Note: the PDK is modified. The flow below ran on ASAP7 with modified .lib files, in which the cells' delays, pin capacitances and power were randomly rescaled. The results are therefore not those of the original ASAP7. The other PDK files (.lef, .gds, wire RC) are unchanged.

`src/rtl/ula_pkg.sv`:
```
// Shared types and constants for the ALU writeback stage.
// The entry widths here must match the BITS/AW parameters of ula_writeback.
package ula_pkg;

   localparam int WB_BITS = 16;
   localparam int WB_AW   = 4;

   localparam logic [1:0] FMT_ALU   = 2'b10;
   localparam logic [1:0] CLS_ARITH = 2'b00;

   localparam int FLG_O = 3;
   localparam int FLG_C = 2;
   localparam int FLG_S = 1;
   localparam int FLG_Z = 0;

   typedef struct packed {
      logic [WB_BITS-1:0] resu;
      logic               o;
      logic               c;
      logic               s;
      logic               z;
      logic [7:0]         op;
      logic               wb_en;
      logic [WB_AW-1:0]   waddr;
   } wb_entry_t;

   // Arithmetic ops commit all flags, logic ops clear O/C, constant ops leave flags alone.
   function automatic logic [3:0] commit_flags(input wb_entry_t e, input logic [3:0] cur);
      logic [3:0] nxt;
      nxt = cur;
      if (e.op[7:6] == FMT_ALU) begin
         if (e.op[4:3] == CLS_ARITH) begin
            nxt[FLG_O] = e.o;
            nxt[FLG_C] = e.c;
         end else begin
            nxt[FLG_O] = 1'b0;
            nxt[FLG_C] = 1'b0;
         end
         nxt[FLG_S] = e.s;
         nxt[FLG_Z] = e.z;
      end else begin
         nxt = cur;
      end
      return nxt;
   endfunction

endpackage

```
`src/rtl/ula_wb_fifo.sv`:
```
// In-order storage for writeback entries; exposes every slot in age order
// (index 0 = head) so the forwarding scan can pick the youngest match.
module ula_wb_fifo
   import ula_pkg::*;
#(
   parameter int DEPTH = 2,
   parameter int PW    = $clog2(DEPTH)
) (
   input  logic             clk,
   input  logic             rst_n,
   input  logic             push,
   input  logic             pop,
   input  logic             flush,
   input  wb_entry_t        wr_entry,
   output logic [PW:0]      count,
   output wb_entry_t        view [DEPTH],
   output logic [DEPTH-1:0] vis
);

   localparam logic [PW-1:0] PTR_ONE = {{(PW-1){1'b0}}, 1'b1};
   localparam logic [PW:0]   CNT_ONE = {{PW{1'b0}}, 1'b1};

   wb_entry_t     mem_r [DEPTH];
   logic [PW-1:0] rd_r;
   logic [PW-1:0] wr_r;
   logic [PW:0]   count_r;

   // Pointer and occupancy bookkeeping; flush empties the buffer.
   always_ff @(posedge clk or negedge rst_n) begin
      if (!rst_n) begin
         rd_r    <= '0;
         wr_r    <= '0;
         count_r <= '0;
      end else if (flush) begin
         rd_r    <= '0;
         wr_r    <= '0;
         count_r <= '0;
      end else begin
         if (push) wr_r <= wr_r + PTR_ONE;
         if (pop)  rd_r <= rd_r + PTR_ONE;
         case ({push, pop})
            2'b10:   count_r <= count_r + CNT_ONE;
            2'b01:   count_r <= count_r - CNT_ONE;
            default: count_r <= count_r;
         endcase
      end
   end

   // Entry storage.
   always_ff @(posedge clk or negedge rst_n) begin
      if (!rst_n) begin
         for (int i = 0; i < DEPTH; i++) mem_r[i] <= '0;
      end else if (push && !flush) begin
         mem_r[wr_r] <= wr_entry;
      end
   end

   // Age-ordered view of the buffer.
   always_comb begin
      for (int k = 0; k < DEPTH; k++) begin
         view[k] = mem_r[rd_r + PW'(k)];
         vis[k]  = ((PW+1)'(k) < count_r);
      end
   end

   assign count = count_r;

endmodule

```
`src/rtl/ula_writeback.sv`:
```
// ALU writeback stage: buffers results, drives the register-file write port,
// commits architectural flags at retirement and answers forwarding queries.
module ula_writeback
   import ula_pkg::*;
#(
   parameter int BITS  = 16,
   parameter int DEPTH = 2,
   parameter int AW    = 4
) (
   input  logic            clk,
   input  logic            rst_n,
   input  logic            in_valid,
   output logic            in_ready,
   input  logic [BITS-1:0] in_resu,
   input  logic            in_o,
   input  logic            in_c,
   input  logic            in_s,
   input  logic            in_z,
   input  logic [7:0]      in_op,
   input  logic            in_wb_en,
   input  logic [AW-1:0]   in_waddr,
   output logic            rf_we,
   output logic [AW-1:0]   rf_waddr,
   output logic [BITS-1:0] rf_wdata,
   input  logic            rf_grant,
   input  logic            flush,
   output logic [3:0]      flags,
   input  logic [AW-1:0]   q_addr,
   output logic            q_hit,
   output logic [BITS-1:0] q_data,
   output logic [15:0]     retire_cnt
);

   localparam int          PW      = $clog2(DEPTH);
   localparam logic [PW:0] DEPTH_C = (PW+1)'(DEPTH);

   logic [PW:0]      count_s;
   wb_entry_t        view_s [DEPTH];
   logic [DEPTH-1:0] vis_s;
   wb_entry_t        in_entry_s;
   wb_entry_t        head_s;
   logic             head_valid_s;
   logic             push_s;
   logic             retire_s;
   logic             q_hit_s;
   logic [BITS-1:0]  q_data_s;
   logic [3:0]       flags_r;
   logic [15:0]      retire_cnt_r;

   assign in_entry_s = '{resu: in_resu, o: in_o, c: in_c, s: in_s, z: in_z,
                         op: in_op, wb_en: in_wb_en, waddr: in_waddr};

   // No pass-through when full: readiness looks at occupancy only.
   assign in_ready     = (count_s < DEPTH_C);
   assign push_s       = in_valid && in_ready && !flush;
   assign head_s       = view_s[0];
   assign head_valid_s = vis_s[0];
   assign retire_s     = head_valid_s && (!head_s.wb_en || rf_grant);

   ula_wb_fifo #(.DEPTH(DEPTH), .PW(PW)) u_fifo (
      .clk      (clk),
      .rst_n    (rst_n),
      .push     (push_s),
      .pop      (retire_s),
      .flush    (flush),
      .wr_entry (in_entry_s),
      .count    (count_s),
      .view     (view_s),
      .vis      (vis_s)
   );

   assign rf_we    = head_valid_s && head_s.wb_en;
   assign rf_waddr = head_s.waddr;
   assign rf_wdata = head_s.resu;

   // Architectural flag and retirement-count update; a retire in a flush cycle still counts.
   always_ff @(posedge clk or negedge rst_n) begin
      if (!rst_n) begin
         flags_r      <= 4'b0000;
         retire_cnt_r <= 16'h0000;
      end else if (retire_s) begin
         flags_r      <= commit_flags(head_s, flags_r);
         retire_cnt_r <= retire_cnt_r + 16'h0001;
      end
   end

   assign flags      = flags_r;
   assign retire_cnt = retire_cnt_r;

   // Forwarding scan from oldest to youngest so the youngest match wins.
   always_comb begin
      q_hit_s  = 1'b0;
      q_data_s = '0;
      for (int k = 0; k < DEPTH; k++) begin
         q_hit_s  = q_hit_s | (vis_s[k] && view_s[k].wb_en && (view_s[k].waddr == q_addr));
         q_data_s = (vis_s[k] && view_s[k].wb_en && (view_s[k].waddr == q_addr))
                    ? view_s[k].resu : q_data_s;
      end
   end

   assign q_hit  = q_hit_s;
   assign q_data = q_data_s;

endmodule

```
`config.mk`:
```
export PLATFORM = asap7
export DESIGN_NAME = ula_writeback
export DESIGN_NICKNAME = d
export VERILOG_FILES = /design/src/rtl/ula_pkg.sv /design/src/rtl/ula_wb_fifo.sv /design/src/rtl/ula_writeback.sv
export SDC_FILE = /design/constraint.sdc
export NUM_CORES = 1
export LEC_CHECK = 0
export ABC_CLOCK_PERIOD_IN_PS = 400
export BC_NLDM_LIB_FILES = /design/modified/asap7sc7p5t_AO_RVT_FF_nldm_211120.lib /design/modified/asap7sc7p5t_INVBUF_RVT_FF_nldm_220122.lib /design/modified/asap7sc7p5t_OA_RVT_FF_nldm_211120.lib /design/modified/asap7sc7p5t_SIMPLE_RVT_FF_nldm_211120.lib /design/modified/asap7sc7p5t_SEQ_RVT_FF_nldm_220123.lib
export BUFFER_PORTS_ARGS = -buffer_cell BUFx2_ASAP7_75t_R
export CAP_MARGIN = 0
export CORE_MARGIN = 0.75
export CORE_UTILIZATION = 40
export CORNER = BC
export CTS_CLUSTER_SIZE = 12
export DETAILED_ROUTE_END_ITERATION = 8
export PLACE_DENSITY = 0.59
export RECOVER_POWER = 25
export SYNTH_ARGS = -nofsm -noshare
export SYNTH_HDL_FRONTEND = slang
export SYNTH_SLANG_ARGS = --single-unit
```
`constraint.sdc`:
```
# times in ps, capacitances in fF
create_clock -name clk -period 400 [get_ports clk]
set_clock_uncertainty 15 [all_clocks]
set_input_delay 60 -clock clk [delete_from_list [all_inputs] [get_ports clk]]
set_output_delay 60 -clock clk [all_outputs]
set_load 1 [all_outputs]
```
`asap7_excerpts/config.mk`:
```
# Excerpt of asap7/config.mk
# A value set with ?= is a default, which the design's own settings replace.
export DONT_USE_CELLS          = *x1p*_ASAP7* *xp*_ASAP7*
export DONT_USE_CELLS          += SDF* ICG*
export IO_PLACER_H             ?= M4
export IO_PLACER_V             ?= M5
export PLACE_DENSITY ?= 0.60
export MIN_ROUTING_LAYER       ?= M2
export MIN_CLK_ROUTING_LAYER   ?= M4
export MAX_ROUTING_LAYER       ?= M7
```
`asap7_excerpts/tech.lef`:
```
# Excerpt of asap7/lef/asap7_tech_1x_201209.lef
LAYER M1
  TYPE ROUTING ;
  DIRECTION VERTICAL ;
  PITCH 0.036 ;
  WIDTH 0.018 ;
END M1
LAYER M2
  TYPE ROUTING ;
  DIRECTION HORIZONTAL ;
  WIDTH 0.018 ;
  PITCH 0.045 0.036 ;
END M2
LAYER M3
  TYPE ROUTING ;
  DIRECTION VERTICAL ;
  PITCH 0.036 ;
  WIDTH 0.018 ;
END M3
LAYER M4
  TYPE ROUTING ;
  DIRECTION HORIZONTAL ;
  PITCH 0.048 ;
  WIDTH 0.024 ;
END M4
LAYER M5
  TYPE ROUTING ;
  DIRECTION VERTICAL ;
  PITCH 0.048 ;
  WIDTH 0.024 ;
END M5
LAYER M6
  TYPE ROUTING ;
  DIRECTION HORIZONTAL ;
  PITCH 0.064 ;
  WIDTH 0.032 ;
END M6
LAYER M7
  TYPE ROUTING ;
  DIRECTION VERTICAL ;
  PITCH 0.064 ;
  WIDTH 0.032 ;
  TYPE ROUTING ;
  DIRECTION VERTICAL ;
END M7
# Excerpt of asap7/lef/asap7sc7p5t_28_R_1x_220121a.lef
SITE asap7sc7p5t
  CLASS CORE ;
  SIZE 0.054 BY 0.270 ;
END asap7sc7p5t
```
`asap7_excerpts/setRC.tcl`:
```
# Excerpt of asap7/setRC.tcl
# kohm/um and fF/um, for estimates until the routed wires are extracted.
set_layer_rc -layer M2 -resistance 4.62311E-02 -capacitance 1.84542E-01
set_layer_rc -layer M3 -resistance 3.63251E-02 -capacitance 1.53955E-01
set_layer_rc -layer M4 -resistance 2.03083E-02 -capacitance 1.89434E-01
set_layer_rc -layer M5 -resistance 1.93005E-02 -capacitance 1.71593E-01
set_layer_rc -layer M6 -resistance 1.18619E-02 -capacitance 1.76146E-01
set_layer_rc -layer M7 -resistance 1.25311E-02 -capacitance 1.47030E-01
set_wire_rc -signal -resistance 3.23151E-02 -capacitance 1.73323E-01
set_wire_rc -clock -resistance 5.13971E-02 -capacitance 1.44549E-01
```
`asap7_excerpts/modified/cells.lib`:
```
/* modified .lib: these are not the original PDK's values */
/* An excerpt, not the whole library; the values are the modified ones that the flow read. It holds,
   for a selection of cell families, the type with the most instances after synthesis of the first
   run. Some cells of the worst setup path after layout of the first run are included. Some of that
   path's arcs have their delay table, with only the index points near the path's slews and loads.
   Where several tables fit an arc's edges, the slowest sets its delay; tables that set no delay on
   this path are left out. The other tables are samples, cut to their first index points. All files
   have the units and conditions of the first. Everything else is left out. */
/* /design/modified/asap7sc7p5t_AO_RVT_FF_nldm_211120.lib (modified) */
library (asap7sc7p5t_AO_RVT_FF_nldm_211120) {
  delay_model : table_lookup;
  capacitive_load_unit (1,ff);
  leakage_power_unit : "1pW";
  time_unit : "1ps";
  voltage_unit : "1V";
  nom_voltage : 0.77;
  lu_table_template (delay_template_7x7_x1) {
    variable_1 : input_net_transition;
    variable_2 : total_output_net_capacitance;
  }
  power_lut_template (power_template_7x7_x1) {
    variable_1 : input_transition_time;
    variable_2 : total_output_net_capacitance;
  }
  cell (AO21x1_ASAP7_75t_R) {
    area : 0.08748;
    leakage_power () {
      value : 123.843;
    }
    pin (Y) {
      direction : output;
      function : "(A1 * A2) + (B)";
      timing () {
        related_pin : "A1";
        timing_sense : positive_unate;
        timing_type : combinational;
        cell_rise (delay_template_7x7_x1) {
          index_1 ("10, 20, 40");
          index_2 ("1.44, 2.88");
          values ( \
            "18.0829, 22.834", \
            "19.8289, 24.6305", \
            "22.214, 27.0742" \
          );
        }
      }
      internal_power () {
        related_pin : "B";
        when : "(!A1 * !A2)";
        rise_power (power_template_7x7_x1) {
          index_1 ("5, 10");
          index_2 ("0.72, 1.44");
          values ( \
            "0.210511, 0.220415", \
            "0.200404, 0.208553" \
          );
        }
      }
    }
    pin (A1) {
      direction : input;
      capacitance : 0.539407;
    }
    pin (A2) {
      direction : input;
      capacitance : 0.551731;
    }
    pin (B) {
      direction : input;
      capacitance : 0.551983;
    }
  }
}
/* /design/modified/asap7sc7p5t_INVBUF_RVT_FF_nldm_220122.lib (modified) */
library (asap7sc7p5t_INVBUF_RVT_FF_nldm_211120) {
  lu_table_template (delay_template_7x7_x1) {
    variable_1 : input_net_transition;
    variable_2 : total_output_net_capacitance;
  }
  cell (BUFx2_ASAP7_75t_R) {
    area : 0.0729;
    leakage_power () {
      value : 133.947;
    }
    pin (Y) {
      direction : output;
      function : "A";
    }
    pin (A) {
      direction : input;
      capacitance : 0.496256;
    }
  }
  cell (BUFx6f_ASAP7_75t_R) {
    area : 0.1458;
    pin (Y) {
      direction : output;
      function : "A";
      timing () {
        related_pin : "A";
        timing_sense : positive_unate;
        timing_type : combinational;
        cell_fall (delay_template_7x7_x1) {
          index_1 ("10, 20");
          index_2 ("2.88, 5.76, 11.52");
          values ( \
            "12.2959, 13.7854, 16.3254", \
            "15.1254, 16.6379, 19.1314" \
          );
        }
      }
    }
    pin (A) {
      direction : input;
      capacitance : 1.14652;
    }
  }
  cell (INVx1_ASAP7_75t_R) {
    area : 0.04374;
    leakage_power () {
      value : 54.4691;
    }
    pin (Y) {
      direction : output;
      function : "!A";
    }
    pin (A) {
      direction : input;
      capacitance : 0.711065;
    }
  }
  cell (INVx2_ASAP7_75t_R) {
    area : 0.05832;
    pin (Y) {
      direction : output;
      function : "!A";
      timing () {
        related_pin : "A";
        timing_sense : negative_unate;
        timing_type : combinational;
        cell_rise (delay_template_7x7_x1) {
          index_1 ("10, 20");
          index_2 ("5.76, 11.52");
          values ( \
            "10.8508, 17.5682", \
            "13.9382, 20.6526" \
          );
        }
      }
    }
    pin (A) {
      direction : input;
      capacitance : 1.37327;
    }
  }
}
/* /design/modified/asap7sc7p5t_OA_RVT_FF_nldm_211120.lib (modified) */
library (asap7sc7p5t_OA_RVT_FF_nldm_211120) {
  lu_table_template (delay_template_7x7_x1) {
    variable_1 : input_net_transition;
    variable_2 : total_output_net_capacitance;
  }
  cell (OA21x2_ASAP7_75t_R) {
    area : 0.10206;
    leakage_power () {
      value : 285.327;
    }
    pin (Y) {
      direction : output;
      function : "(A1 * B) + (A2 * B)";
    }
    pin (A1) {
      direction : input;
      capacitance : 0.723478;
    }
    pin (A2) {
      direction : input;
      capacitance : 0.758733;
    }
    pin (B) {
      direction : input;
      capacitance : 0.744496;
    }
  }
  cell (OAI22x1_ASAP7_75t_R) {
    area : 0.1458;
    pin (Y) {
      direction : output;
      function : "(!A1 * !A2) + (!B1 * !B2)";
      timing () {
        related_pin : "A2";
        timing_sense : negative_unate;
        timing_type : combinational;
        when : "(!A1 * B1 * !B2)";
        cell_fall (delay_template_7x7_x1) {
          index_1 ("40, 80");
          index_2 ("0.72, 1.44");
          values ( \
            "10.0371, 12.059", \
            "12.3814, 15.071" \
          );
        }
      }
    }
    pin (A1) {
      direction : input;
      capacitance : 1.40124;
    }
    pin (A2) {
      direction : input;
      capacitance : 1.56217;
    }
    pin (B1) {
      direction : input;
      capacitance : 1.29214;
    }
    pin (B2) {
      direction : input;
      capacitance : 1.46163;
    }
  }
}
/* /design/modified/asap7sc7p5t_SIMPLE_RVT_FF_nldm_211120.lib (modified) */
library (asap7sc7p5t_SIMPLE_RVT_FF_nldm_250407) {
  lu_table_template (delay_template_7x7) {
    variable_1 : input_net_transition;
    variable_2 : total_output_net_capacitance;
  }
  power_lut_template (power_template_7x7) {
    variable_1 : input_transition_time;
    variable_2 : total_output_net_capacitance;
  }
  cell (AND2x2_ASAP7_75t_R) {
    area : 0.08748;
    cell_leakage_power : 173.64;
    leakage_power () {
      value : 173.64;
    }
    pin (Y) {
      direction : output;
      function : "(A * B)";
    }
    pin (A) {
      direction : input;
      capacitance : 0.565527;
    }
    pin (B) {
      direction : input;
      capacitance : 0.577011;
    }
  }
  cell (AND4x2_ASAP7_75t_R) {
    area : 0.11664;
    pin (Y) {
      direction : output;
      function : "(A * B * C * D)";
      timing () {
        related_pin : "D";
        timing_sense : positive_unate;
        timing_type : combinational;
        cell_rise (delay_template_7x7) {
          index_1 ("10, 20");
          index_2 ("2.88, 5.76");
          values ( \
            "34.1128, 40.1304", \
            "35.2922, 41.3076" \
          );
        }
      }
    }
    pin (A) {
      direction : input;
      capacitance : 0.656848;
    }
    pin (B) {
      direction : input;
      capacitance : 0.613642;
    }
    pin (C) {
      direction : input;
      capacitance : 0.611367;
    }
    pin (D) {
      direction : input;
      capacitance : 0.629098;
    }
  }
  cell (NAND2x1_ASAP7_75t_R) {
    area : 0.08748;
    cell_leakage_power : 165.762;
    leakage_power () {
      value : 165.762;
    }
    pin (Y) {
      direction : output;
      function : "(!A) + (!B)";
      timing () {
        related_pin : "A";
        timing_sense : negative_unate;
        timing_type : combinational;
        cell_rise (delay_template_7x7) {
          index_1 ("5, 10");
          index_2 ("0.72, 1.44, 2.88");
          values ( \
            "8.06514, 10.1475, 14.1953", \
            "9.76974, 11.8645, 15.9399" \
          );
        }
      }
    }
    pin (A) {
      direction : input;
      capacitance : 0.927923;
    }
    pin (B) {
      direction : input;
      capacitance : 0.929273;
    }
  }
  cell (NOR2x1_ASAP7_75t_R) {
    area : 0.08748;
    cell_leakage_power : 108.719;
    leakage_power () {
      value : 108.719;
    }
    pin (Y) {
      direction : output;
      function : "(!A * !B)";
      timing () {
        related_pin : "A";
        timing_sense : negative_unate;
        timing_type : combinational;
        cell_rise (delay_template_7x7) {
          index_1 ("5, 10, 20");
          index_2 ("0.72, 1.44, 2.88");
          values ( \
            "5.35426, 6.84497, 9.76061", \
            "6.316, 7.85429, 10.7845", \
            "7.55503, 9.38909, 12.645" \
          );
        }
      }
      internal_power () {
        related_pin : "B";
        rise_power (power_template_7x7) {
          index_1 ("5, 10, 20");
          index_2 ("0.72, 1.44");
          values ( \
            "0.623571, 0.637982", \
            "0.607549, 0.6195", \
            "0.604718, 0.610782" \
          );
        }
      }
    }
    pin (A) {
      direction : input;
      capacitance : 1.05676;
    }
    pin (B) {
      direction : input;
      capacitance : 1.07106;
    }
  }
  cell (OR2x2_ASAP7_75t_R) {
    area : 0.08748;
    cell_leakage_power : 242.434;
    leakage_power () {
      value : 242.434;
    }
    pin (Y) {
      direction : output;
      function : "(A) + (B)";
      timing () {
        related_pin : "A";
        timing_sense : positive_unate;
        timing_type : combinational;
        cell_rise (delay_template_7x7) {
          index_1 ("5, 10, 20");
          index_2 ("1.44, 2.88");
          values ( \
            "10.9984, 12.812", \
            "12.2002, 14.0091", \
            "14.4651, 16.274" \
          );
        }
      }
    }
    pin (A) {
      direction : input;
      capacitance : 0.459295;
    }
    pin (B) {
      direction : input;
      capacitance : 0.457634;
    }
  }
  cell (TIEHIx1_ASAP7_75t_R) {
    area : 0.04374;
    cell_leakage_power : 1.27132;
    leakage_power () {
      value : 1.27132;
    }
    pin (H) {
      direction : output;
      function : "1";
    }
  }
  cell (XNOR2x2_ASAP7_75t_R) {
    area : 0.16038;
    cell_leakage_power : 251.615;
    leakage_power () {
      value : 251.615;
    }
    pin (Y) {
      direction : output;
      function : "(A * B) + (!A * !B)";
    }
    pin (A) {
      direction : input;
      capacitance : 0.984838;
    }
    pin (B) {
      direction : input;
      capacitance : 0.923049;
    }
  }
  cell (XOR2x1_ASAP7_75t_R) {
    area : 0.17496;
    pin (Y) {
      direction : output;
      function : "(A * !B) + (!A * B)";
      timing () {
        related_pin : "B";
        timing_sense : positive_unate;
        timing_type : combinational;
        when : "!A";
        cell_rise (delay_template_7x7) {
          index_1 ("10, 20");
          index_2 ("0.72, 1.44, 2.88");
          values ( \
            "15.3714, 17.3757, 21.2212", \
            "17.3709, 19.4526, 23.3816" \
          );
        }
      }
    }
    pin (A) {
      direction : input;
      capacitance : 1.54741;
    }
    pin (B) {
      direction : input;
      capacitance : 1.5442;
    }
  }
}
/* /design/modified/asap7sc7p5t_SEQ_RVT_FF_nldm_220123.lib (modified) */
library (asap7sc7p5t_SEQ_RVT_FF_nldm_220123) {
  lu_table_template (delay_template_7x7) {
    variable_1 : input_net_transition;
    variable_2 : total_output_net_capacitance;
  }
  power_lut_template (passive_power_template_7x1) {
    variable_1 : input_transition_time;
  }
  cell (DFFASRHQNx1_ASAP7_75t_R) {
    area : 0.37908;
    leakage_power () {
      value : 404.223;
    }
    pin (QN) {
      direction : output;
      function : "IQN";
      timing () {
        related_pin : "CLK";
        timing_sense : non_unate;
        timing_type : rising_edge;
        cell_fall (delay_template_7x7) {
          index_1 ("10, 20");
          index_2 ("0.72, 1.44");
          values ( \
            "34.2491, 37.7801", \
            "36.7711, 40.2965" \
          );
        }
      }
    }
    pin (CLK) {
      direction : input;
      capacitance : 0.488057;
      internal_power () {
        when : "(!D * !RESETN * !SETN * !QN)";
        rise_power (passive_power_template_7x1) {
          index_1 ("5, 10, 20");
          values ( \
            "0.598755, 0.590091, 0.5817" \
          );
        }
      }
    }
    pin (D) {
      direction : input;
      capacitance : 0.604726;
    }
    pin (RESETN) {
      direction : input;
      capacitance : 0.778822;
    }
    pin (SETN) {
      direction : input;
      capacitance : 1.12953;
    }
    ff (IQN,IQNN) {
      clear : "!SETN";
      clocked_on : "CLK";
      next_state : "!D";
      preset : "!RESETN";
    }
  }
}
```
The following results are with the modified .lib, not the original.
* Yosys cells after proc, flatten, opt, wreduce, memory -nomap -nowiden
Index checks and enable logic that the tools add are counted.
Cells by class: $add $sub $neg 5, multipliers 0, div/mod/pow operators 0, $lt $le $gt $ge 7, eq/ne operators 5, shifts and indexed selects 0, mux-type cells 18, bitwise operators 4, reductions and logical operators 17
Operators with widths (count):
- 2-to-1 mux 33 bit | 7
- bitwise mux 66 bit | 1
- demux 33 bit (select 1 bit) | 1
- 2-to-1 mux 16 bit | 2
- adder 16 x 1 -> 16 bit (second input constant) | 1
- logical AND 1 bit | 9
- == test 4 bit | 2
- >= comparator 2 bit (second input constant) | 3
- NOT 1 -> 2 bit | 3
- == test 2 bit (second input constant) | 2
- < comparator 1 x 2 -> 1 bit (first input constant) | 2
- 2-to-1 mux 1 bit | 4
- 2-to-1 mux 2 bit | 2
- one-hot mux 2 bit (2 select lines) | 1
- nonzero test 2 bit | 2
- nonzero test 3 bit | 1
- adder 1 bit (second input constant) | 2
- adder 2 x 1 -> 2 bit (second input constant) | 1
- == test 2 x 1 -> 1 bit (second input constant) | 1
- zero test 1 bit | 2
- zero test 2 bit | 1
- < comparator 2 x 1 -> 1 bit (second input constant) | 1
- < comparator 2 bit (second input constant) | 1
- AND reduction 2 bit | 1
- 3 further kinds | 3
Word-level totals: flip-flop bits (word level) 90, bits in latches 0, RAM bits 0, memory bits (read-only) 0, input bits 42, output and inout bits 59, memories kept 0

* Longest topological paths before layout
Gate-level depths: netlist of the first run.
depth after elaboration 10, gate-level depth with buffers 10

* Modules after synthesis
From an unflattened synthesis of the first run, not the netlist that was laid out.
Unflattened totals: cell total of the unflattened synthesis 609, area total of the unflattened synthesis 80.205 sq um
By module, submodules not included:
- ula_wb_fifo | instances 1, cells an instance 453, area an instance 59.049 sq um
- ula_writeback | instances 1, cells an instance 156, area an instance 21.156 sq um

* Worst setup path before layout of the first run
Ideal clock, no wire load.
kind register -> output, from reg u_fifo.rd_r, to out q_data[10], arrival time 214.4 ps, slack 110.6 ps, cell stages (with the launch flop) 11, path buffers 3, path through DFFASRHQNx1 > BUFx6f > INVx2 > BUFx6f > AO21x1 > XOR2x2 > AND3x4 > AO211x2 > OA21x2 > BUFx4f > OAI22x1
On the way: word-level cells in the longest chain between the ends 8, elaborated cells on any way between the ends 17, classes of those cells add/sub (1); eq/ne (2); mux (8); bitwise (2); reduce/logical (4)
RTL lines:
- start: declaration | RTL line ula_wb_fifo.sv:24 | logic [PW-1:0] rd_r;
- start signal: assignment | RTL line ula_wb_fifo.sv:40 | if (pop) rd_r <= rd_r + PTR_ONE;
- adder 1 bit or NOT 1 -> 2 bit (tied branches) | RTL line ula_wb_fifo.sv:61 | view[k] = mem_r[rd_r + PW'(k)];
- NOT 1 -> 2 bit (not written as such) or 2-to-1 mux 33 bit (tied branches) | RTL line ula_wb_fifo.sv:61
- 2-to-1 mux 33 bit (not written as such) (2 in series) | RTL line ula_wb_fifo.sv:61
- 2-to-1 mux 33 bit (not written as such), or another cell as far along | RTL line ula_wb_fifo.sv:61
- == test 4 bit or logical AND 1 bit (tied branches) | RTL line ula_writeback.sv:96 | q_data_s = (vis_s[k] && view_s[k].wb_en && (view_s[k].waddr == q_addr))
- logical AND 1 bit or 2-to-1 mux 16 bit (tied branches) | RTL line ula_writeback.sv:96, ula_writeback.sv:97
- 2-to-1 mux 16 bit (*) | RTL line ula_writeback.sv:97 | ? view_s[k].resu : q_data_s;
- end: declaration | RTL line ula_writeback.sv:30 | output logic [BITS-1:0] q_data,
Every way passes the cells marked *; elsewhere a longest branch is shown, timed or not. The select of a mux whose other input is x is not followed.

* Worst setup path in the final report of the first run
from reg u_fifo.rd_r, to out q_data[12]
Same word-level chain as after synthesis.

* Cells and area after synthesis of the first run, for the excerpt's cell types
Instances and area:
- DFFASRHQNx1 | count 82, area of all instances 31.085 sq um
- AO21x1 | count 68, area of all instances 5.949 sq um
- NOR2x1 | count 60, area of all instances 5.249 sq um
- BUFx2 | count 40, area of all instances 2.916 sq um
- AND2x2 | count 33, area of all instances 2.887 sq um
- INVx1 | count 33, area of all instances 1.443 sq um
- XNOR2x2 | count 17, area of all instances 2.726 sq um
- OA21x2 | count 15, area of all instances 1.531 sq um
- NAND2x1 | count 11, area of all instances 0.962 sq um
- OAI22x1 | count 9, area of all instances 1.312 sq um
- OR2x2 | count 9, area of all instances 0.787 sq um
- BUFx6f | count 3, area of all instances 0.437 sq um
- XOR2x1 | count 1, area of all instances 0.175 sq um
- AND4x2 | count 1, area of all instances 0.117 sq um
- INVx2 | count 1, area of all instances 0.058 sq um
- TIEHIx1 | count 1, area of all instances 0.044 sq um
- other types (20) | count 76, area of all instances 9.652 sq um
- all cells | count 460, area of all instances 67.330 sq um

* Worst setup path after layout of the first run, arc by arc
Loads are pin plus wire capacitance. Wire resistance can move a delay away from a plain table lookup.
Start of the path: kind register -> output, launch clock arrival 42.2 ps
Arc by arc:
- DFFASRHQNx1 | pins CLK->QN, edge in and out rise->fall, input wire delay 0.0 ps, input slew 16.1 ps, load 1.16 fF, arc delay 37.9 ps
- BUFx6f | pins A->Y, edge in and out fall->fall, input wire delay 0.0 ps, input slew 15.4 ps, load 10.30 fF, arc delay 16.6 ps
- INVx2 | pins A->Y, edge in and out fall->rise, input wire delay 1.3 ps, input slew 13.0 ps, load 8.35 fF, arc delay 14.3 ps
- AO21x1 | pins A1->Y, edge in and out rise->rise, input wire delay 1.1 ps, input slew 25.3 ps, load 1.59 fF, arc delay 20.9 ps
- XOR2x1 | pins B->Y, edge in and out rise->rise, input wire delay 0.1 ps, input slew 15.4 ps, load 1.10 fF, arc delay 17.5 ps
- AND4x2 | pins D->Y, edge in and out rise->rise, input wire delay 0.2 ps, input slew 13.4 ps, load 4.67 fF, arc delay 37.9 ps
- AO211x2 | pins A2->Y, edge in and out rise->rise, input wire delay 0.5 ps, input slew 26.2 ps, load 14.38 fF, arc delay 48.9 ps
- OA21x2 | pins A2->Y, edge in and out rise->rise, input wire delay 1.4 ps, input slew 59.3 ps, load 15.06 fF, arc delay 33.2 ps
- OAI22x1 | pins A2->Y, edge in and out rise->fall, input wire delay 4.7 ps, input slew 43.7 ps, load 0.62 fF, arc delay 10.0 ps
- BUFx2 | pins A->Y, edge in and out fall->fall, input wire delay 0.0 ps, input slew 11.6 ps, load 1.15 fF, arc delay 13.9 ps
End of the path: arrival time 302.7 ps, required time 325.0 ps, slack 22.3 ps

The following results are with the modified .lib, not the original.
==> results of run 1 <==
-- worst max-delay path, stage by stage, from the launching register on --
cell and delay [ps]:
DFFASRHQNx1_ASAP7_75t_R 38, BUFx6f_ASAP7_75t_R 17, INVx2_ASAP7_75t_R 14, AO21x1_ASAP7_75t_R 21, XOR2x1_ASAP7_75t_R 18, AND4x2_ASAP7_75t_R 38
AO211x2_ASAP7_75t_R 49, OA21x2_ASAP7_75t_R 33, OAI22x1_ASAP7_75t_R 10, BUFx2_ASAP7_75t_R 14
-- power by group through the flow --
stage / logic [W] / clock network, W / registers (W)
2_1_floorplan: 0.000783 / 0 / 0.000951
3_3_place_gp: 0.000860 / 0 / 0.000968
3_5_place_dp: 0.000866 / 0 / 0.000972
4_1_cts: 0.000869 / 0.000263 / 0.000957
5_1_grt: 0.000912 / 0.000272 / 0.000962
6_report: 0.000874 / 0.000258 / 0.000951
-- logic make-up after synthesis --
family	after synthesis
XOR/XNOR	23
other	1
AND/OR/NAND/NOR	135
flip-flops	82
buffers and inverters	81
AO/OA/AOI/OAI	138
-- cell usage in the layout (no fill, tap or decap), drive strengths merged --
cell type,count
AND2,33
AND3,1
AND4,3
AO21,69
AO211,1
AO32,1
AOI21,18
AOI22,9
BUF,115
DFFASRHQN,82
INV,37
NAND2,12
NAND3,2
NOR2,60
OA21,15
OA211,2
OA22,8
OAI21,6
OAI22,9
OR2,9
OR3,8
OR4,6
OR5,1
TIEHI,82
XNOR2,19
XOR2,4
-- sequential cells by signal (all words and copies together), names as in the netlist --
| name | flops |
|---|---|
| u_fifo.count | 2 |
| u_fifo.wr_r | 1 |
| flags | 4 |
| retire_cnt | 16 |
| u_fifo.rd_r | 1 |
| u_fifo.mem_r | 58 |
-- metal layers --
metal,vias up,share of wire,global-route usage
M4,60,0.083,0.0240
M5,0,0.052,0.0366
M1,1711,-,-
M3,233,0.47,0.152
M6,0,0,0
M7,-,0,0
M2,2503,0.40,0.180
-- layout make-up --
| cell class | instances | area [um2] | area share |
|---|---|---|---|
| well taps | 94 | 2.74 | 0.0346 |
| inverters | 34 | 1.50 | 0.0189 |
| clock buffers | 13 | 1.71 | 0.0215 |
| clock inverters | 3 | 0.204 | 0.00257 |
| tie cells | 82 | 3.59 | 0.0452 |
| flip-flops and latches | 82 | 31.1 | 0.392 |
| repair buffers | 102 | 7.68 | 0.0969 |
| multi-input cells | 296 | 30.8 | 0.389 |
-- path summary, 6_finish.rpt --
check	startpoint	slack [ps]	cells after the start	endpoint
max in group asynchronous	rst_n	234	2	u_fifo.mem_r[50]
min	flush	8	2	u_fifo.count[1]
min in group asynchronous	rst_n	17	1	retire_cnt[4]
min reg2reg	retire_cnt[15]	24	2	retire_cnt[15]
max	u_fifo.rd_r	22	9	q_data[12]
max reg2reg	u_fifo.rd_r	155	8	retire_cnt[15]
-- stage by stage --
stage	area [um2]	cells	power, W	hold slack, ps
final	79.3	706	0.00208	8.01
after global routing	79.3	706	0.00215	4.95
after CTS	79.2	705	0.00209	6.24
after detailed placement	77.3	689	0.00184	24.0
after global placement	77.3	689	0.00183	22.8
after floorplan	70.9	541	0.00173	22.3
-- timing repair --
item,CTS,global route
resized for setup,0,0
setup buffers,0,1
setup endpoints to repair,0,16
-- synth_stat cells, drive strengths merged --
cell type	n
DFFASRHQN	82
OA21	15
OR5	1
OA211	2
TIEHI	1
INV	34
AO21	69
OR2	9
AND2	33
AO211	1
XNOR2	19
AND4	3
OA22	8
OAI22	9
BUF	47
NAND2	12
NAND3	2
OAI21	6
XOR2	4
AOI22	9
AND3	1
OR4	6
AO32	1
NOR2	60
AOI21	18
OR3	8
==> metrics.log, run 1 <==
INFO  metric final-setup-viol-count = 0
INFO  metric drv.max_cap_violation_count = 0
INFO  metric grt_start_max_net_pins = 43
INFO  metric final_critical_path_setup_slack = between 20 and 25 ps
INFO  metric vias = 4507
INFO  metric initial_utilization = 0.409
INFO  metric syn_avg_cell_area = 0.146 um2
INFO  metric end_kind = output port
INFO  metric clkSlewWorstSetupHoldPaths = between 15 and 20 ps
INFO  metric post_synth_instance_area = between 60 and 70 um2
INFO  metric net_count_reported_at_finish = 649
INFO  metric total_wire_length_after_detailed_routing = around 1.3 mm
INFO  metric synth_simple_gate_area_share = 0.183
INFO  metric postSynthRegisterBits = 82
INFO  metric layout-drive-gt1-share = 0.348
INFO  metric worstSkewPairLatency = ~43 ps
INFO  metric gr-total-overflow = 0
INFO  metric synthTopCellsByArea = DFFASRHQNx1_ASAP7_75t_R (46%), AO21x1_ASAP7_75t_R (8.8%), NOR2x1_ASAP7_75t_R (7.8%), BUFx2_ASAP7_75t_R (4.3%), AND2x2_ASAP7_75t_R (4.3%)
INFO  metric dp_worst_slack = about 50 ps
INFO  metric cell_type_with_the_highest_aggregate_area_in_the_netlist = DFFASRHQNx1_ASAP7_75t_R
INFO  metric finalHoldViolCount = 0
INFO  metric relative_area_change_from_synthesis_to_final_layout = 17.8%
INFO  metric root_buffer = BUFx4_ASAP7_75t_R
INFO  metric detail_route.wirelength.m2 = roughly 530 um
INFO  metric cts-hold-fix-buffers = 0
INFO  metric drt_drc_violations_left = 0
INFO  metric cts_tree = done
INFO  metric die_y = ~14 um
INFO  metric cts-htree-levels = 3
INFO  metric filler_cells_inserted = approximately 900
INFO  metric path_max_fanout = 18
INFO  metric timing.critical_path.required = about 330 ps
INFO  metric final_antenna_net_count = 0
INFO  metric complex_gate_fraction_of_the_synthesized_area = 0.219
INFO  metric unrepaired_setup_endpoints_after_global_routing = no
INFO  metric combinationalPowerShare = 0.420
INFO  metric cellInternalPower = between 0.0015 and 0.002 W
INFO  metric netlist_instances = 460
INFO  metric outcome = complete, no violations
INFO  metric switching_share = 0.263
INFO  metric sequentialPowerShare = 0.457
INFO  metric tightest_slew = between 100 and 150 ps
INFO  metric grtUsageTotal = 0.0796
INFO  metric ioPinCount = a little over 100
INFO  metric ctsLongestPathBuffers = 2
INFO  metric pwr-share-clk = 0.124
INFO  metric m3RoutedLength = slightly above 600 um
INFO  metric maxClockFrequency = around 2.6 GHz
INFO  metric cts_buffers = 9
INFO  metric first_pass_grt_wire_length = 2.12 mm
INFO  metric yosys.area_share.xor_xnor = 0.0554
INFO  metric post-route-util = 0.482
INFO  metric final-max-slew-violation-count = 0
INFO  metric grt_pass1_vias = around 4400
INFO  metric largest_family_of_logic_cells_by_synthesized_area = compound AO/OA/AOI/OAI gates
INFO  metric dr.pass1.iters = 2
INFO  metric yosys.area.top_type_share = 0.462
INFO  metric port_buffers = 96
INFO  metric hold_path.class = in -> reg
INFO  metric finalWeightedCongestion = 0.536
INFO  metric post_synthesis_sequential_area_ratio = 0.462
INFO  metric antennaDiodeCount = 0
INFO  metric min_period = ~380 ps
INFO  metric synth_fa_ha_area_frac = 0
INFO  metric routed-wl-m4 = ~110 um
INFO  metric final_worst_path_period_share = 0.944
INFO  metric peakVddDrop = ~5.6 mV
INFO  metric chipWidth = between 10 and 15 um
INFO  metric std_cell_rows = 47
INFO  metric yosys_warnings = 1
INFO  metric final_tns_setup = 0 ps
INFO  metric switchingPower = between 0.0005 and 0.0006 W
INFO  metric initialDrtViolationCount = 106
INFO  metric detailed_place_hpwl = approximately 910 um
INFO  metric number_of_distinct_library_cells_after_synthesis = 36
INFO  metric routedWlPerCell = approximately 1.9 um
INFO  metric fp.coreArea = approximately 160 um2
INFO  metric timing.max_slew.rel_slack = 0.566
INFO  metric sink_count_of_the_clock_tree = 82
INFO  metric cp-start-kind = register
INFO  metric power_leakage = approximately 75 nW
INFO  metric power_density = roughly 26000 nW/um2
INFO  metric path_class = reg -> out
INFO  metric dieArea = roughly 210 um2
INFO  metric worst_path_arrival_time = between 300 and 400 ps
INFO  metric average_vias_per_placed_instance = ~6.4
Note: power is estimated with default switching activity, not from simulation.
==> run 2, diff against run 1 <==
Settings changed: CORE_UTILIZATION 40 to 50, PLACE_DENSITY 0.59 to 0.71.
The following results are with the modified .lib, not the original.
==> metrics.log, run 2 (synthesis results as in run 1) <==
INFO  metric final-max-slew-violation-count = 0
INFO  metric total_power = between 0.002 and 0.0025 W
INFO  metric path_max_fanout = 18
INFO  metric dr.pass1.iters = 4
INFO  metric final-setup-viol-count = 0
INFO  metric cts_tree = done
INFO  metric sink_count_of_the_clock_tree = 82
INFO  metric largest_reg_flops = 58
INFO  metric routedWlPerCell = around 1.7 um
INFO  metric min_period = 380 ps
INFO  metric initialDrtViolationCount = 76
INFO  metric std_cell_rows = 42
INFO  metric total_wire_length_after_detailed_routing = approximately 1.2 mm
INFO  metric most_used_cells_in_the_layout_excluding_fill_and_tap_cells = BUFx2_ASAP7_75t_R (97), DFFASRHQNx1_ASAP7_75t_R (82), TIEHIx1_ASAP7_75t_R (82)
INFO  metric timing.max_slew.rel_slack = 0.552
INFO  metric worst_path_largest_cell_delay = 48 ps
INFO  metric chipWidth = roughly 13 um
INFO  metric cell_by_cell_listing_of_the_critical_path = BUFx6f, INVx2, AO21x1, XOR2x1, AND4x2, AO211x2, OA21x2, OAI22x1, BUFx2
INFO  metric design_area = slightly below 80 um2
INFO  metric final_tns_setup = 0 ps
INFO  metric grt_pass1_vias = 4279
INFO  metric initial_utilization = 0.514
INFO  metric numPlacedInstances = 680
INFO  metric cts-htree-levels = 3
INFO  metric worstSkewPairLatency = 43 ps
INFO  metric die_y = around 13 um
INFO  metric root_buffer = BUFx4_ASAP7_75t_R
INFO  metric final_worst_path_period_share = 0.949
INFO  metric worstPathBufferInverterCount = 3
INFO  metric relative_area_change_from_synthesis_to_final_layout = 16.8%
INFO  metric grt_start_max_net_pins = 46
INFO  metric unrepaired_setup_endpoints_after_global_routing = no
INFO  metric cts_buffers = 9
INFO  metric maxClockFrequency = 2.63 GHz
INFO  metric finalWeightedCongestion = roughly 0.53
INFO  metric antennaDiodeCount = 0
INFO  metric drt_drc_violations_left = 0
INFO  metric post_cts.resized_instances = 0
INFO  metric net_count_reported_at_finish = 650
INFO  metric cell_at_the_slowest_stage_of_the_critical_path = AO211x2_ASAP7_75t_R
INFO  metric ctsLongestPathBuffers = 2
INFO  metric tightest_slew = about 140 ps
INFO  metric worst_path_arrival_time = slightly above 300 ps
INFO  metric average_vias_per_placed_instance = between 6 and 7
INFO  metric largest_register = u_fifo.mem_r
INFO  metric dieArea = around 170 um2
INFO  metric path_class = reg -> out
INFO  metric power_density = 25700 nW/um2
INFO  metric layout-drive-gt1-share = 0.349
INFO  metric grtUsageTotal = 0.0915
INFO  metric ioPinCount = roughly 100
INFO  metric port_buffers = 96
INFO  metric cts-hold-fix-buffers = 0
INFO  metric final_antenna_net_count = 0
INFO  metric drv.max_cap_violation_count = 0
INFO  metric cp-start-kind = register
INFO  metric filler_cells_inserted = 731
INFO  metric dominant_delay_contributor_by_cell_family_on_the_critical_path = compound AO/OA/AOI/OAI gates
INFO  metric power_leakage = roughly 74 nW
INFO  metric hold_path.class = in -> reg
INFO  metric vias = around 4500
INFO  metric peakVddDrop = roughly 8.5 mV
INFO  metric mostFrequentLayoutCell = BUFx2_ASAP7_75t_R
INFO  metric clkSlewWorstSetupHoldPaths = roughly 16 ps
INFO  metric first_pass_grt_wire_length = ~2.0 mm
INFO  metric timing.critical_path.required = 325 ps
INFO  metric placedInstanceArea = between 70 and 80 um2
INFO  metric fp.coreArea = ~130 um2
INFO  metric detailed_place_hpwl = between 800 and 900 um
INFO  metric finalHoldViolCount = 0
INFO  metric gr-total-overflow = 0
INFO  metric fin_cells = approximately 700
INFO  metric end_kind = output port
INFO  metric outcome = complete, no violations
INFO  metric post-route-util = 0.600
==> run 2: cell types whose count changed in the layout (fill, tap and decap cells not counted) <==
| cell | before | now |
|---|---|---|
| BUFx3_ASAP7_75t_R | 2 | 3 |
| BUFx24_ASAP7_75t_R | 1 | 0 |
| INVx2_ASAP7_75t_R | 2 | 5 |
| BUFx4f_ASAP7_75t_R | 3 | 1 |
==> run 2: layout make-up <==
type	instances	area (um2)	share of cell area
Tap cell	84	2.45	0.0312
Timing Repair Buffer	103	7.77	0.0988
Multi-Input combinational cell	296	30.8	0.392
Tie cell	82	3.59	0.0456
Clock inverter	6	0.379	0.00482
Sequential cell	82	31.1	0.395
Clock buffer	10	1.04	0.0132
Inverter	34	1.50	0.0191
==> run 2: final timing paths <==
| check | start | end | slack, ps | cells past startpoint |
|---|---|---|---|---|
| setup / recovery | u_fifo.rd_r | q_data[10] | 20 | 9 |
| hold reg to reg | retire_cnt[15] | retire_cnt[15] | 23 | 2 |
| max in group asynchronous | rst_n | u_fifo.mem_r[23] | 238 | 2 |
| hold / removal | flush | u_fifo.count[1] | 9 | 2 |
| setup reg to reg | u_fifo.rd_r | retire_cnt[15] | 144 | 9 |
| min in group asynchronous | rst_n | u_fifo.mem_r[61] | 19 | 1 |
==> run 2: power breakdown <==
| group | switching (W) | total (W) | leakage, nW | internal (W) |
|---|---|---|---|---|
| Clock | 0.000103 | 0.000195 | 1.57 | 0.0000918 |
| Sequential | 0.000130 | 0.000950 | 19.8 | 0.000821 |
| Combinational | 0.000310 | 0.000872 | 52.6 | 0.000562 |
==> run 2: metrics by stage <==
stage / hold slack, ps / setup WS (ps)
after floorplan: 22.3 / 111
after global placement: 23.0 / 47.6
after detailed placement: 23.0 / 46.2
after CTS: 7.28 / 20.0
after global routing: 6.45 / 8.73
final: 9.00 / 20.5
==> run 2: what timing repair did <==
item                                    4_1_cts  5_1_grt
endpoints found under the setup margin        8        0
setup buffers                                 1        0
endpoints found under the hold margin         0        0
==> run 2: per-layer routing <==
metal | routed length [um] | track usage
M7 | 0 | 0
M6 | 0 | 0
M5 | 52 | 0.0356
M4 | 110 | 0.0272
M3 | 574 | 0.176
M2 | 464 | 0.212
==> run 3, diff against run 2 <==
Settings changed: PLACE_DENSITY 0.71 to 0.76, SYNTH_HIERARCHICAL set to 1, SYNTH_MINIMUM_KEEP_SIZE set to 0.
The following results are with the modified .lib, not the original.
==> metrics.log, run 3 <==
INFO  metric peakVddDrop = approximately 6 mV
INFO  metric seq_area = around 31 um2
INFO  metric cts_tree = done
INFO  metric most_used_cells_in_the_layout_excluding_fill_and_tap_cells = BUFx2_ASAP7_75t_R (99), DFFASRHQNx1_ASAP7_75t_R (82), TIEHIx1_ASAP7_75t_R (82)
INFO  metric detailed_place_hpwl = around 920 um
INFO  metric holdCritStartpoint = in_o
INFO  metric timing.rr.start = u_fifo/count[1]
INFO  metric largest_register = u_fifo/mem_r
INFO  metric cp-start-kind = register
INFO  metric port_buffers = 96
INFO  metric path_max_fanout = between 40 and 50
INFO  metric netlist_instances = 537
INFO  metric root_buffer = BUFx4_ASAP7_75t_R
INFO  metric yosys_warnings = 33
INFO  metric fin_hold_ws = approximately 17 ps
INFO  metric cts-hold-fix-buffers = 0
INFO  metric grt_start_max_net_pins = 59
INFO  metric drt_drc_violations_left = 0
INFO  metric fp.coreArea = about 140 um2
INFO  metric cts-htree-levels = 3
INFO  metric worst_r2r_path_depth = 5
INFO  metric worst_r2r_endpoint = u_fifo/mem_r[56]
INFO  metric chipWidth = between 10 and 15 um
INFO  metric hold_path.class = in -> reg
INFO  metric cts_buffers = 9
INFO  metric finalWeightedCongestion = between 0.5 and 0.6
INFO  metric grtUsageTotal = 0.0932
INFO  metric ioPinCount = roughly 100
INFO  metric ctsLongestPathBuffers = 2
INFO  metric initial_utilization = 0.506
INFO  metric timing.critical_path.required = 325 ps
INFO  metric hold_end = u_fifo/mem_r[49]
INFO  metric mostFrequentLayoutCell = BUFx2_ASAP7_75t_R
INFO  metric final_antenna_net_count = 0
INFO  metric dieArea = ~180 um2
INFO  metric clkSlewWorstSetupHoldPaths = 17 ps
INFO  metric final-setup-viol-count = 0
INFO  metric power_leakage = 81.5 nW
INFO  metric worst_path_arrival_time = about 280 ps
INFO  metric worst_path_largest_cell_delay = around 55 ps
INFO  metric grt_pass1_vias = between 4000 and 5000
INFO  metric total_power = 0.00258 W
INFO  metric final_worst_path_period_share = 0.896
INFO  metric finalHoldViolCount = 0
INFO  metric hold-path-cell-count = 2
INFO  metric initialDrtViolationCount = 90
INFO  metric filler_cells_inserted = around 800
INFO  metric post_synth_instance_area = ~72 um2
INFO  metric tightest_slew = between 100 and 150 ps
INFO  metric average_vias_per_placed_instance = 6.40
INFO  metric min_period = ~360 ps
INFO  metric final_tns_setup = 0 ps
INFO  metric sink_count_of_the_clock_tree = 82
INFO  metric layout-drive-gt1-share = 0.333
INFO  metric dr.pass1.iters = 4
INFO  metric maxClockFrequency = ~2.8 GHz
INFO  metric worstSkewPairLatency = ~43 ps
INFO  metric syn_avg_cell_area = about 0.13 um2
INFO  metric end_kind = output port
INFO  metric post_cts.repair.setup_buffers = 0
INFO  metric vias = 5008
INFO  metric net_count_reported_at_finish = ~730
INFO  metric largest_reg_flops = 58
INFO  metric cell_by_cell_listing_of_the_critical_path = BUFx6f, NAND2x1, OA21x2, XOR2x2, OR5x2, AND5x1, AO21x1, BUFx2
INFO  metric power_density = 31000 nW/um2
INFO  metric relative_area_change_from_synthesis_to_final_layout = 15.5%
INFO  metric first_pass_grt_wire_length = about 2.2 mm
INFO  metric post_cts.resized_instances = 0
INFO  metric numPlacedInstances = between 700 and 800
INFO  metric timing.max_slew.rel_slack = 0.564
INFO  metric std_cell_rows = 44
INFO  metric cell_at_the_slowest_stage_of_the_critical_path = DFFASRHQNx1_ASAP7_75t_R
INFO  metric antennaDiodeCount = 0
INFO  metric area_used_by_multi_input_combinational_logic = 33.4 um2
INFO  metric outcome = complete, no violations
INFO  metric routedWlPerCell = 1.72 um
INFO  metric drv.max_cap_violation_count = 0
INFO  metric gr-total-overflow = 0
INFO  metric final-max-slew-violation-count = 0
INFO  metric path_class = reg -> out
INFO  metric total_wire_length_after_detailed_routing = roughly 1.3 mm
INFO  metric fin_cells = 782
INFO  metric unrepaired_setup_endpoints_after_global_routing = no
INFO  metric reg2reg_slack = approximately 150 ps
INFO  metric die_y = ~14 um
==> run 3: layer usage <==
| metal | share of wire | track usage | routed length [um] | vias up |
|---|---|---|---|---|
| M1 | - | - | - | 1948 |
| M2 | 0.37 | 0.197 | 504 | 2722 |
| M3 | 0.52 | 0.197 | 694 | 262 |
| M4 | 0.064 | 0.0231 | 86 | 76 |
| M5 | 0.045 | 0.0374 | 61 | 0 |
| M6 | 0 | 0 | 0 | 0 |
| M7 | 0 | 0 | 0 | - |
==> run 3: power breakdown <==
| part | internal [W] | switching [W] |
|---|---|---|
| sequential | 0.000938 | 0.000151 |
| combinational | 0.000794 | 0.000485 |
| clock | 0.000114 | 0.0000985 |
==> run 3: worst max-delay path by stage <==
stage / slack [ps] / from / to
3_5_place_dp: 89 / u_fifo/rd_r / q_data[5]
6_report: 41 / u_fifo/rd_r / q_data[15]
2_1_floorplan: 102 / u_fifo/rd_r / q_data[10]
3_3_place_gp: 90 / u_fifo/rd_r / q_data[6]
4_1_cts: 40 / u_fifo/rd_r / q_data[5]
5_1_grt: 36 / u_fifo/rd_r / q_data[1]
==> run 3: critical path: cells and delay by family (launching register included) <==
| kind | cells | cell delay, ps |
|---|---|---|
| and+or+nand+nor | 3 | 84 |
| DFF | 1 | 54 |
| buffers and inverters | 2 | 42 |
| AOI/OAI and AO/OA | 2 | 35 |
| xor gates and xnor gates | 1 | 20 |
==> run 3: metrics by stage <==
step	setup WS, ps	cell area [um2]	utilization
floorplan	102	75.5	-
global placement	89.7	81.7	0.574
detailed placement	88.8	81.7	0.574
CTS	40.4	83.3	0.585
global route	36.1	83.2	0.584
finish	41.4	83.2	0.584
==> run 3: area by class of cell <==
| class | instances | share of cell area |
|---|---|---|
| Clock buffer | 14 | 0.0170 |
| Tie cell | 82 | 0.0431 |
| Sequential cell | 82 | 0.373 |
| Inverter | 82 | 0.0434 |
| Tap cell | 88 | 0.0308 |
| Clock inverter | 2 | 0.00140 |
| Multi-Input combinational cell | 332 | 0.401 |
| Timing Repair Buffer | 100 | 0.0895 |
